File: config.mk
export PLATFORM = asap7
export DESIGN_NAME = aes_key_expand_flat
export DESIGN_NICKNAME = d
export VERILOG_FILES = /design/src/rtl/aes_pkg.sv /design/src/rtl/aes_key_expand_if.sv /design/src/rtl/aes_sub_word.sv /design/src/rtl/aes_key_expand.sv /design/src/flat_wrapper.sv
export SDC_FILE = /design/constraint.sdc
export NUM_CORES = 2
export LEC_CHECK = 0
export BUFFER_PORTS_ARGS = -buffer_cell BUFx4_ASAP7_75t_R
export CAP_MARGIN = 20
export CORE_UTILIZATION = 48
export CORNER = BC
export DETAILED_ROUTE_END_ITERATION = 10
export GPL_ROUTABILITY_DRIVEN = 0
export GPL_TIMING_DRIVEN = 0
export PLACE_DENSITY = 0.72
export SETUP_SLACK_MARGIN = 20.0
export SYNTH_ARGS = -nofsm -noshare
export SYNTH_HDL_FRONTEND = slang
export SYNTH_HIERARCHICAL = 1
export SYNTH_MINIMUM_KEEP_SIZE = 0
export SYNTH_SLANG_ARGS = --single-unit
File: constraint.sdc
# times in ps, capacitances in fF
create_clock -name clk -period 525 [get_ports clk]
set_input_delay 0 -clock clk [delete_from_list [all_inputs] [get_ports clk]]
set_output_delay 0 -clock clk [all_outputs]
set_load 2 [all_outputs]
File: src/rtl/aes_pkg.sv
// rtl/aes_pkg.sv - shared AES types, S-box, xtime and key-schedule FSM states
// Purpose: common definitions for the AES key schedule and cipher datapath.
// Contents: aes_word_t / aes_block_t, AES_RCON_INIT, key_exp_state_e,
//           aes_sbox() byte substitution, xtime() GF(2^8) doubling.
package aes_pkg;

  typedef logic [31:0]  aes_word_t;
  typedef logic [127:0] aes_block_t;

  localparam logic [7:0] AES_RCON_INIT = 8'h01;

  typedef enum logic [1:0] {
    IDLE,
    EXPAND,
    DONE
  } key_exp_state_e;

  // Entry 0 sits in the MSBs so the table reads in the usual row order.
  localparam logic [2047:0] AES_SBOX = {
    128'h637c777bf26b6fc53001672bfed7ab76,
    128'hca82c97dfa5947f0add4a2af9ca472c0,
    128'hb7fd9326363ff7cc34a5e5f171d83115,
    128'h04c723c31896059a071280e2eb27b275,
    128'h09832c1a1b6e5aa0523bd6b329e32f84,
    128'h53d100ed20fcb15b6acbbe394a4c58cf,
    128'hd0efaafb434d338545f9027f503c9fa8,
    128'h51a3408f929d38f5bcb6da2110fff3d2,
    128'hcd0c13ec5f974417c4a77e3d645d1973,
    128'h60814fdc222a908846eeb814de5e0bdb,
    128'he0323a0a4906245cc2d3ac629195e479,
    128'he7c8376d8dd54ea96c56f4ea657aae08,
    128'hba78252e1ca6b4c6e8dd741f4bbd8b8a,
    128'h703eb5664803f60e613557b986c11d9e,
    128'he1f8981169d98e949b1e87e9ce5528df,
    128'h8ca1890dbfe6426841992d0fb054bb16
  };

  function automatic logic [7:0] aes_sbox(input logic [7:0] b);
    logic [10:0] pos;
    // (255 - b) * 8 == ~b << 3
    pos = {~b, 3'b000};
    return AES_SBOX[pos +: 8];
  endfunction

  function automatic logic [7:0] xtime(input logic [7:0] b);
    return {b[6:0], 1'b0} ^ (b[7] ? 8'h1b : 8'h00);
  endfunction

endpackage

File: src/rtl/aes_key_expand_if.sv
// rtl/aes_key_expand_if.sv - key-schedule load/status/round-key bundle
// Purpose: groups the key schedule's load strobe, key, status and round keys.
// Signals: key_load, key[32*Nk-1:0], busy, key_valid, k_sch[0:Nr],
//          zeroize (only when AES_KEY_ZEROIZE_EN is defined).
// Modports: master (key source / cipher side), slave (aes_key_expand).
interface aes_key_expand_if
  import aes_pkg::*;
#(
  parameter int Nk = 4
);
  localparam int Nr = Nk + 6;

  logic              key_load;
  logic [32*Nk-1:0]  key;
  logic              busy;
  logic              key_valid;
  aes_block_t        k_sch [0:Nr];
`ifdef AES_KEY_ZEROIZE_EN
  logic              zeroize;
`endif

`ifdef AES_KEY_ZEROIZE_EN
  modport master (output key_load, key, zeroize, input busy, key_valid, k_sch);
  modport slave  (input key_load, key, zeroize, output busy, key_valid, k_sch);
`else
  modport master (output key_load, key, input busy, key_valid, k_sch);
  modport slave  (input key_load, key, output busy, key_valid, k_sch);
`endif

endinterface

File: src/rtl/aes_sub_word.sv
// rtl/aes_sub_word.sv - SubWord: four parallel S-box lookups on a 32-bit word
// Purpose: combinational byte substitution, shared with the cipher datapath.
// Ports: in_word (32b in), out_word (32b out, SubWord(in_word)).
module aes_sub_word
  import aes_pkg::*;
(
  input  aes_word_t in_word,
  output aes_word_t out_word
);

  for (genvar b = 0; b < 4; b++) begin : g_sbox
    assign out_word[8*b +: 8] = aes_sbox(in_word[8*b +: 8]);
  end

endmodule

File: src/rtl/aes_key_expand.sv
// rtl/aes_key_expand.sv - iterative AES key expansion, one schedule word per clock
// Purpose: loads a 128/192/256-bit key and builds the full round-key schedule,
//          holding it in registers for the downstream cipher core.
// Ports: clk, rst_n (async active-low), kif (aes_key_expand_if.slave):
//        key_load/key in; busy/key_valid/k_sch out; zeroize in when the
//        AES_KEY_ZEROIZE_EN macro is defined.
module aes_key_expand
  import aes_pkg::*;
#(
  parameter int Nk = 4,
  parameter int Nr = Nk + 6
)(
  input  logic                clk,
  input  logic                rst_n,
  aes_key_expand_if.slave     kif
);

  localparam int NW = 4 * (Nr + 1);
  localparam int IW = $clog2(NW);

  if (!(Nk == 4 || Nk == 6 || Nk == 8)) begin : g_bad_nk
    $error("aes_key_expand: Nk must be 4, 6 or 8");
  end
  if (Nr != Nk + 6) begin : g_bad_nr
    $error("aes_key_expand: Nr is derived from Nk and must not be overridden");
  end

  key_exp_state_e  state, state_nxt;
  aes_word_t       w [0:NW-1];
  logic [IW-1:0]   idx;
  logic [2:0]      imod;
  logic [7:0]      rcon;

  logic            zero_req;
  logic            last_word;
  logic            rot_step;
  aes_word_t       prev_word, back_word, sub_in, sub_out, temp;

`ifdef AES_KEY_ZEROIZE_EN
  assign zero_req = kif.zeroize;
`else
  assign zero_req = 1'b0;
`endif

  assign last_word = (idx == IW'(NW - 1));

  // FSM: zeroize beats key_load; key_load restarts from any state.
  always_comb begin
    state_nxt = state;
    if (zero_req) begin
      state_nxt = IDLE;
    end else if (kif.key_load) begin
      state_nxt = EXPAND;
    end else begin
      case (state)
        EXPAND:  if (last_word) state_nxt = DONE;
        default: state_nxt = state;
      endcase
    end
  end

  always_ff @(posedge clk or negedge rst_n) begin
    if (!rst_n) state <= IDLE;
    else        state <= state_nxt;
  end

  // Next-word datapath. idx/back references are only meaningful in EXPAND.
  always_comb begin
    prev_word = w[idx - IW'(1)];
    back_word = w[idx - IW'(Nk)];
    rot_step  = (imod == 3'd0);
    sub_in    = rot_step ? {prev_word[23:0], prev_word[31:24]} : prev_word;
    temp      = prev_word;
    if (rot_step) begin
      temp = sub_out ^ {rcon, 24'h0};
    end else if (Nk == 8 && imod == 3'd4) begin
      temp = sub_out;
    end
  end

  aes_sub_word u_sub_word (
    .in_word  (sub_in),
    .out_word (sub_out)
  );

  always_ff @(posedge clk or negedge rst_n) begin
    if (!rst_n) begin
      for (int k = 0; k < NW; k++) w[k] <= '0;
      idx  <= '0;
      imod <= '0;
      rcon <= AES_RCON_INIT;
    end else if (zero_req) begin
      for (int k = 0; k < NW; k++) w[k] <= '0;
      idx  <= '0;
      imod <= '0;
      rcon <= AES_RCON_INIT;
    end else if (kif.key_load) begin
      // First key byte is in the MSBs, so w[0] is the top word.
      for (int k = 0; k < Nk; k++) w[k] <= kif.key[32*(Nk-k)-1 -: 32];
      idx  <= IW'(Nk);
      imod <= '0;
      rcon <= AES_RCON_INIT;
    end else if (state == EXPAND) begin
      w[idx] <= back_word ^ temp;
      idx    <= idx + IW'(1);
      imod   <= (imod == 3'(Nk - 1)) ? 3'd0 : imod + 3'd1;
      if (rot_step) rcon <= xtime(rcon);
    end
  end

  // Status decodes straight from the state register: no input-to-output path.
  assign kif.busy      = (state == EXPAND);
  assign kif.key_valid = (state == DONE);

  for (genvar r = 0; r <= Nr; r++) begin : g_ksch
    assign kif.k_sch[r] = {w[4*r], w[4*r+1], w[4*r+2], w[4*r+3]};
  end

endmodule

File: src/flat_wrapper.sv
// flat-port wrapper written by rule: the top's interface ports become plain ports
module aes_key_expand_flat import aes_pkg::*;
#(
  parameter int Nk = 4,
  parameter int Nr = Nk + 6
)
  (clk, rst_n, kif_key_load, kif_key, kif_busy, kif_key_valid, kif_k_sch);
  aes_key_expand_if #(.Nk(Nk)) kif_i ();
  input  logic clk;
  input  logic rst_n;
  input wire logic [$bits(kif_i.key_load)-1:0] kif_key_load;
  input wire logic [$bits(kif_i.key)-1:0] kif_key;
  output wire logic [$bits(kif_i.busy)-1:0] kif_busy;
  output wire logic [$bits(kif_i.key_valid)-1:0] kif_key_valid;
  output wire logic [$bits(kif_i.k_sch)-1:0] kif_k_sch;
  assign kif_i.key_load = kif_key_load;
  assign kif_i.key = kif_key;
  assign kif_busy = kif_i.busy;
  assign kif_key_valid = kif_i.key_valid;
  assign kif_k_sch = {>>{kif_i.k_sch}};
  aes_key_expand #(.Nk(Nk), .Nr(Nr)) u_core (.clk(clk), .rst_n(rst_n), .kif(kif_i));
endmodule
Yosys cells after proc, flatten, opt, wreduce, memory -nomap -nowiden
Cells that the tools add are included.
- reductions and logical operators: 8
- shifts and indexed selects: 4
- divide/modulo/power cells: 0
- equality and inequality tests: 4
- add/sub/neg operators: 4
- bitwise operators: 11
- multipliers: 0
- $lt $le $gt $ge: 4
- mux-type cells: 25
- operators by type and width (kind ; count):
    variable part select 2048 x 12 -> 8 bit, first input constant ; 4
    bitwise mux 1408 bit ; 1
    two-way mux 1408 bit ; 1
    binary-select mux 32 bit (select 6 bit) ; 2
    two-way mux 32 bit ; 7
    demux 32 bit (select 6 bit) ; 1
    two-way mux 128 bit ; 1
    XOR 32 bit ; 2
    inverter 8 bit ; 4
    two-way mux 8 bit ; 3
    >= comparator 7 bit, second input constant ; 3
    inverter 6 -> 7 bit ; 3
    two-way mux 6 bit ; 2
    two-way mux 3 bit ; 3
    XOR 8 bit ; 1
    less-than comparator 7 x 1 -> 1 bit, second input constant ; 1
    adder 6 x 1 -> 6 bit, second input constant ; 1
    == test 6 bit, second input constant ; 1
    two-way mux 2 bit ; 3
    AND reduction 2 bit ; 3
    nonzero test 2 bit ; 3
    subtractor 6 x 1 -> 6 bit, second input constant ; 1
    subtractor 6 x 3 -> 6 bit, second input constant ; 1
    two-way mux 5 bit ; 1
    7 further kinds ; 7
- register bits after elaboration: 1427
- bits in latches: 0
- bits of input ports: 131
- memories kept: 0
- output and inout port bits: 1410
- logic and storage cells: 108
- bits in writable memories: 0
- bits in read-only memories: 0

Logic depth before layout (Yosys ltp)
- depth in word-level cells: 14
- depth in mapped cells: 27
- mapped depth without buffers: 20

Cells and area by module
Netlist, hierarchy kept.
- by module, submodules not included (module ; times used ; area an instance (um^2) ; cells each ; seq. area each (um^2)):
    aes_key_expand ; 1 ; 1437.136 ; 11026 ; 540.947
    aes_sub_word ; 1 ; 212.066 ; 2143 ; 0.000

Least setup slack after synthesis
No wires, ideal clock.
- kind: register -> register
- start point: reg u_core.idx[0]
- end point: reg u_core.w (netlist bit u_core/kif.k_sch[1033])
- arrival: 566.0 ps
- required time: 510.2 ps
- period minus slack after synthesis: 580.8 ps
- buffers on the path: 10
- stages on the path, launching flop included: 27
- setup slack: -55.8 ps
- library setup time: 14.8 ps
- cell sequence: DFFASRHQNx1 -> BUFx2 -> BUFx2 -> BUFx2 -> BUFx2 -> BUFx2 -> OA222x2 -> NOR2x1 -> OR3x1 -> AO21x1 -> BUFx2 -> OA21x2 -> BUFx4f -> BUFx3 -> BUFx3 -> NOR2x1 -> AO21x1 -> NAND2x1 -> AO21x1 -> OA211x2 -> AO32x1 -> OA22x2 -> AO22x1 -> AO21x1 -> XOR2x2 -> BUFx2 -> AO21x1
- longest elaborated chain between the ends: 12
- elaborated cells between the ends (all ways): 23
- classes of those cells: add/sub: 2; order compare: 2; shift: 1; mux: 11; bitwise: 6; reduce/logical: 1
- RTL lines (item ; line ; source):
    from (decl) ; aes_key_expand.sv:30 ; logic [IW-1:0] idx;
    from (signal assigned) ; aes_key_expand.sv:100 ; idx <= IW'(Nk);
    from (signal assigned) ; aes_key_expand.sv:105 ; idx <= idx + IW'(1);
    subtractor 6 x 1 -> 6 bit ; aes_key_expand.sv:69 ; prev_word = w[idx - IW'(1)];
    inverter 6 -> 7 bit (not written as such) ; aes_key_expand.sv:69 ;
    binary-select mux 32 bit (select 6 bit) ; aes_key_expand.sv:69 ;
    two-way mux 32 bit (not written as such) (2 in a row) ; aes_key_expand.sv:69 ;
    two-way mux 32 bit ; aes_key_expand.sv:72 ; sub_in = rot_step ? {prev_word[23:0], prev_word[31:24]} : prev_word;
    via u_core.sub_in[11] ; aes_key_expand.sv:37 ; aes_word_t prev_word, back_word, sub_in, sub_out, temp;
    inverter 8 bit ; aes_pkg.sv:41 ; pos = {~b, 3'b000};
    variable part select 2048 x 12 -> 8 bit ; aes_pkg.sv:42 ; return AES_SBOX[pos +: 8];
    via u_core.sub_out[9] ; aes_key_expand.sv:37 ;
    XOR 32 bit ; aes_key_expand.sv:75 ; temp = sub_out ^ {rcon, 24'h0};
    two-way mux 32 bit ; aes_key_expand.sv:74 ; if (rot_step) begin
    XOR 32 bit ; aes_key_expand.sv:104 ; w[idx] <= back_word ^ temp;
    bitwise mux 1408 bit ; aes_key_expand.sv:104 ;
    to (signal, indexed assignment) ; aes_key_expand.sv:104 ;
    to (decl) ; aes_key_expand.sv:29 ; aes_word_t w [0:NW-1];
The timed path passes the listed nets, and every way through them passes these cells. The select of a mux whose other input is x is not followed.
A chain may end at the register's enable or synchronous reset.

Final worst setup path
- start point: reg u_core.idx[1]
- end point: reg u_core.w (netlist bit u_core/kif.k_sch[505])
Same word-level chain as after synthesis.

==> impl_summary.txt <==
----------------------------------------------------
[Worst setup path]
  Required time of the critical path ... 606 ps
  R2R Setup Slk ... -203 ps
  Category of cells accounting for the largest share of critical-path delay ... compound AO/OA/AOI/OAI gates
  Worst setup path class ... reg2reg
  Destination of the worst register-to-register timing path ... u_core/kif.k_sch[505]
  CP Capture Point ... u_core/kif.k_sch[505]
  Buffer and inverter count on the worst path ... 6
  Cell repeated most along the worst path ... OA21x2
  Worst stage delay on the critical path ... 46 ps
  FF-to-FF Start ... u_core/idx[1]
  CP Cell Sequence ... BUFx6f, BUFx12f, BUFx6f, BUFx4f, OA21x2, OA222x2, AND2x2, OA21x2, AO32x1, OR2x2, OA21x2, OR2x2, BUFx2, OA211x2, OR3x1, AND3x1, OA21x2, OR3x1, OA21x2, XOR2x2, NAND2x1, AND3x4, BUFx3, OA31x2
  Critical Path Fanout Max ... 10
  Worst R2R Path Depth ... 24
  CP Launch Point ... u_core/idx[1]
  Worst Setup Start Kind ... register
  Total number of cells along the worst setup path ... 24
  Critical-path top delay cell ... DFFASRHQNx1
  Endpoint arrival time on the critical path ... 809 ps
  Sort of element at the end of the critical path ... register

[Timing]
  Worst slew margin relative to its limit ... -56.7%
  Count of pins over their slew limit ... 303
  Fin. Hold Viols ... 0
  Final Critical Period ... 728 ps
  Final worst slack ... -203 ps
  Worst clock skew ... 17.7 ps
  Unrepaired setup endpoints after global routing ... true
  Final count of negative-setup-slack endpoints ... 1408
  Slew at the pin with the worst max-slew slack ... 501 ps
  Top achievable clock speed ... 1.37 GHz
  Ratio of final minimum period to clock period ... 139%
  Aggregate negative setup slack ... -243786 ps

[Yosys]
  Yosys warning total ... 34
  Compound-cell area share of the yosys netlist ... 34.6%
  Cell types occupying the most area after synthesis ... DFFASRHQNx1 33%, OA211x2 8.9%, NAND2x1 8.1%
  Most used standard cells in the synthesized netlist ... 1519 x NAND2x1, 1470 x INVx1, 1427 x DFFASRHQNx1, 1333 x BUFx2, 1332 x AO21x1
  Dominant combinational cell family by area after synthesis ... compound AO/OA/AOI/OAI gates
  Average instance area after synthesis ... 0.125 µm²
  Cell with the most instances after synthesis ... NAND2x1
  Proportion of synthesized chip area in sequential cells ... 32.8%
  Leading register cell type out of synthesis ... DFFASRHQNx1
  Simple-gate share of the synthesized area ... 21.4%
  Area of the mapped netlist ... 0.00165 mm²
  Share of synthesized cell area in full adder, half adder and majority cells ... 0.0318%
  Xor and xnor fraction of the mapped netlist area ... 0.622%
  Largest area contributor in the netlist ... DFFASRHQNx1
  Proportion of synthesized flip-flops having asynchronous set or reset ... 100%
  Post-synthesis register bit count ... 1427
  Synthesized netlist cell count ... 13.2k
  Fraction of post-synthesis cell area in the top cell type by area ... 32.8%
  Post-synthesis cell type count ... 50

[Worst hold path]
  Class of the most critical hold timing path ... in2reg

[Clock tree]
  CTS tree ... done
  Number of clock sinks ... 1427
  Library cell used as clock root buffer ... BUFx16f
  TritonCTS Buffers ... 83
  Clock Pin Slew Worst Setup and Hold Paths ... 20 ps
  Number of H-tree levels ... 3
  Source-to-sink clock delay at the later pin of the worst-skew pair ... 108 ps
  Maximum buffer depth of the clock tree ... 4

[Global routing]
  Pin count of the biggest net entering global routing ... 146
  Number of global-route vias before repair ... 155k
  Overflow after GRT ... 0
  Overall global routing resource usage ... 38.7%
  First-pass GRT wire length ... 153000 µm

[Cells and area]
  Final instance area ... 0.00207 mm²
  Growth of design area from synthesis to finish ... 25.6%
  Antenna diode count ... 0
  Finished Core Util ... 60.6%
  Net count, final ... 17.5k
  Post-route insts no fill ... 18.1k
  Fraction of final layout cells with drive strength greater than 1 ... 46.4%

[Placed design]
  Port-buffer cells ... 1540
  Dpl cell area ... 0.00190 mm²
  DPL Wire Length ... 94800 µm
  Placed Cells incl. Taps ... 16.8k

[Floorplan]
  Die outline width ... 60.6 µm
  Placeable core region ... 0.00342 mm²
  Number of rows created at floorplan ... 216
  Starting density of the core ... 48.3%
  Die H ... 60.6 µm
  Area enclosed by the die boundary ... 0.00367 mm²
  Number of top-level pins ... 1541

[Flow run]
  Number of violations of the max-capacitance limit ... 0

[Outcome]
  Outcome ... complete, but fails checks
  Violations in the final reports ... design-rule violations, max-slew violations, negative setup slack

[Pwr]
  Worst supply voltage drop on vdd ... 6.65 mV
  Pwr Total ... 24.7 mW
  Power Dens Cells ... 11900 mW/mm²
  Leakage Power ... 1280 nW

[Drt]
  Via count of the routed design ... 213k
  Count of unresolved DRC violations after routing ... 8
  Routed wirelength normalized by instance count ... 7.03 µm
  Drt first-iter violations ... 12.6k
  Vias/cell ... 11.8
  Antenna violation net count after detailed routing ... 0
  Number of detailed-route iterations in the first pass ... 11
  Routed WL ... 127000 µm

----------------------------------------------------
[report_power, final]
part,total (mW),internal [mW],switching (mW)
sequential,4.21,3.63,0.576
combinational,16.4,6.43,10.0
clock,4.05,2.37,1.68
total,24.7,12.4,12.3
[registers in the layout, indices dropped and copies added (netlist names)]
| register | count |
|---|---|
| u_core/state | 2 |
| u_core/rcon | 8 |
| u_core/idx | 6 |
| u_core/imod | 3 |
| u_core/kif.k_sch | 1408 |
[stage by stage]
step           worst slack (ps)  hold WS [ps]
4_1_cts                    -137        0.0859
6_report                   -203          15.3
3_3_place_gp               -794          25.1
3_5_place_dp               -301          5.75
2_1_floorplan             -25.3         -25.8
5_1_grt                    -161          11.9
[kinds of logic after synthesis]
family,after synthesis
DFF,1427
other,1
and+or+nand+nor,3946
AOI/OAI and AO/OA,4795
xor gates and xnor gates,64
buffers and inverters,2932
adders and majority gates,4
[tightest hold or removal path, cell delays in order]
cell and delay, ps:
BUFx2 10, BUFx2 12, BUFx2 12, BUFx2 12, BUFx4 18, BUFx2 14, BUFx2 14, BUFx2 14
AO222x2 21
[cell usage in the layout (no fill, tap or decap), types with 76 or more instances in the layout]
cell type,netlist,layout
BUFx2,1333,1816
BUFx4,0,1539
NAND2x1,1519,1483
INVx1,1470,1458
DFFASRHQNx1,1427,1427
TIEHIx1,1,1427
AO21x1,1332,1312
OA211x2,1258,1258
AND2x2,941,919
OA21x2,773,773
OR3x1,489,485
BUFx3,99,396
AO221x1,266,260
AND4x1,253,251
AOI211x1,222,222
OR4x1,219,219
BUFx6f,9,208
NOR2x1,212,189
AO32x1,151,151
AND3x1,141,135
OR2x2,131,130
BUFx4f,8,128
OA31x2,102,102
OA22x2,101,101
AO31x2,90,90
BUFx24,0,89
OA222x2,88,88
BUFx12f,0,76
[timing repair]
action / in CTS / in global routing
gates cloned: 10 / 5
setup buffers: 163 / 31
pin swaps: 77 / 26
hold endpoints to repair: 669 / 0
setup endpoints to repair: 1408 / 1408
hold buffers: 965 / 0
[layout make-up]
class	count	area (µm²)
sequential	1427	541
tap	650	19.0
timing repair buffer	2730	256
buffer	1449	141
inverter	1483	65.3
clock buffer	110	40.6
clock inverter	35	4.46
multi-input combinational	8809	941
tie	1427	62.4
fill	18380	1350
[how the worst min path moves through the flow]
stage                 startpoint                     end  slack, ps  cells after the start
floorplan                  rst_n          u_core/rcon[0]        -26                      0
global placement     kif_key[24]  u_core/kif.k_sch[1304]         25                      2
detailed placement         rst_n  u_core/kif.k_sch[1059]          6                      1
CTS                  kif_key[79]  u_core/kif.k_sch[1359]       0.09                     10
global route         kif_key[38]  u_core/kif.k_sch[1318]         12                      9
finish              kif_key[125]  u_core/kif.k_sch[1405]         15                      9
[metal layers]
layer,routed length [µm],track usage (%)
M7,3660,6.94
M6,7740,13.5
M5,18600,31.1
M4,31000,37.5
M3,43600,59.0
M2,22800,57.3
Power figures use the tool's default switching activity.
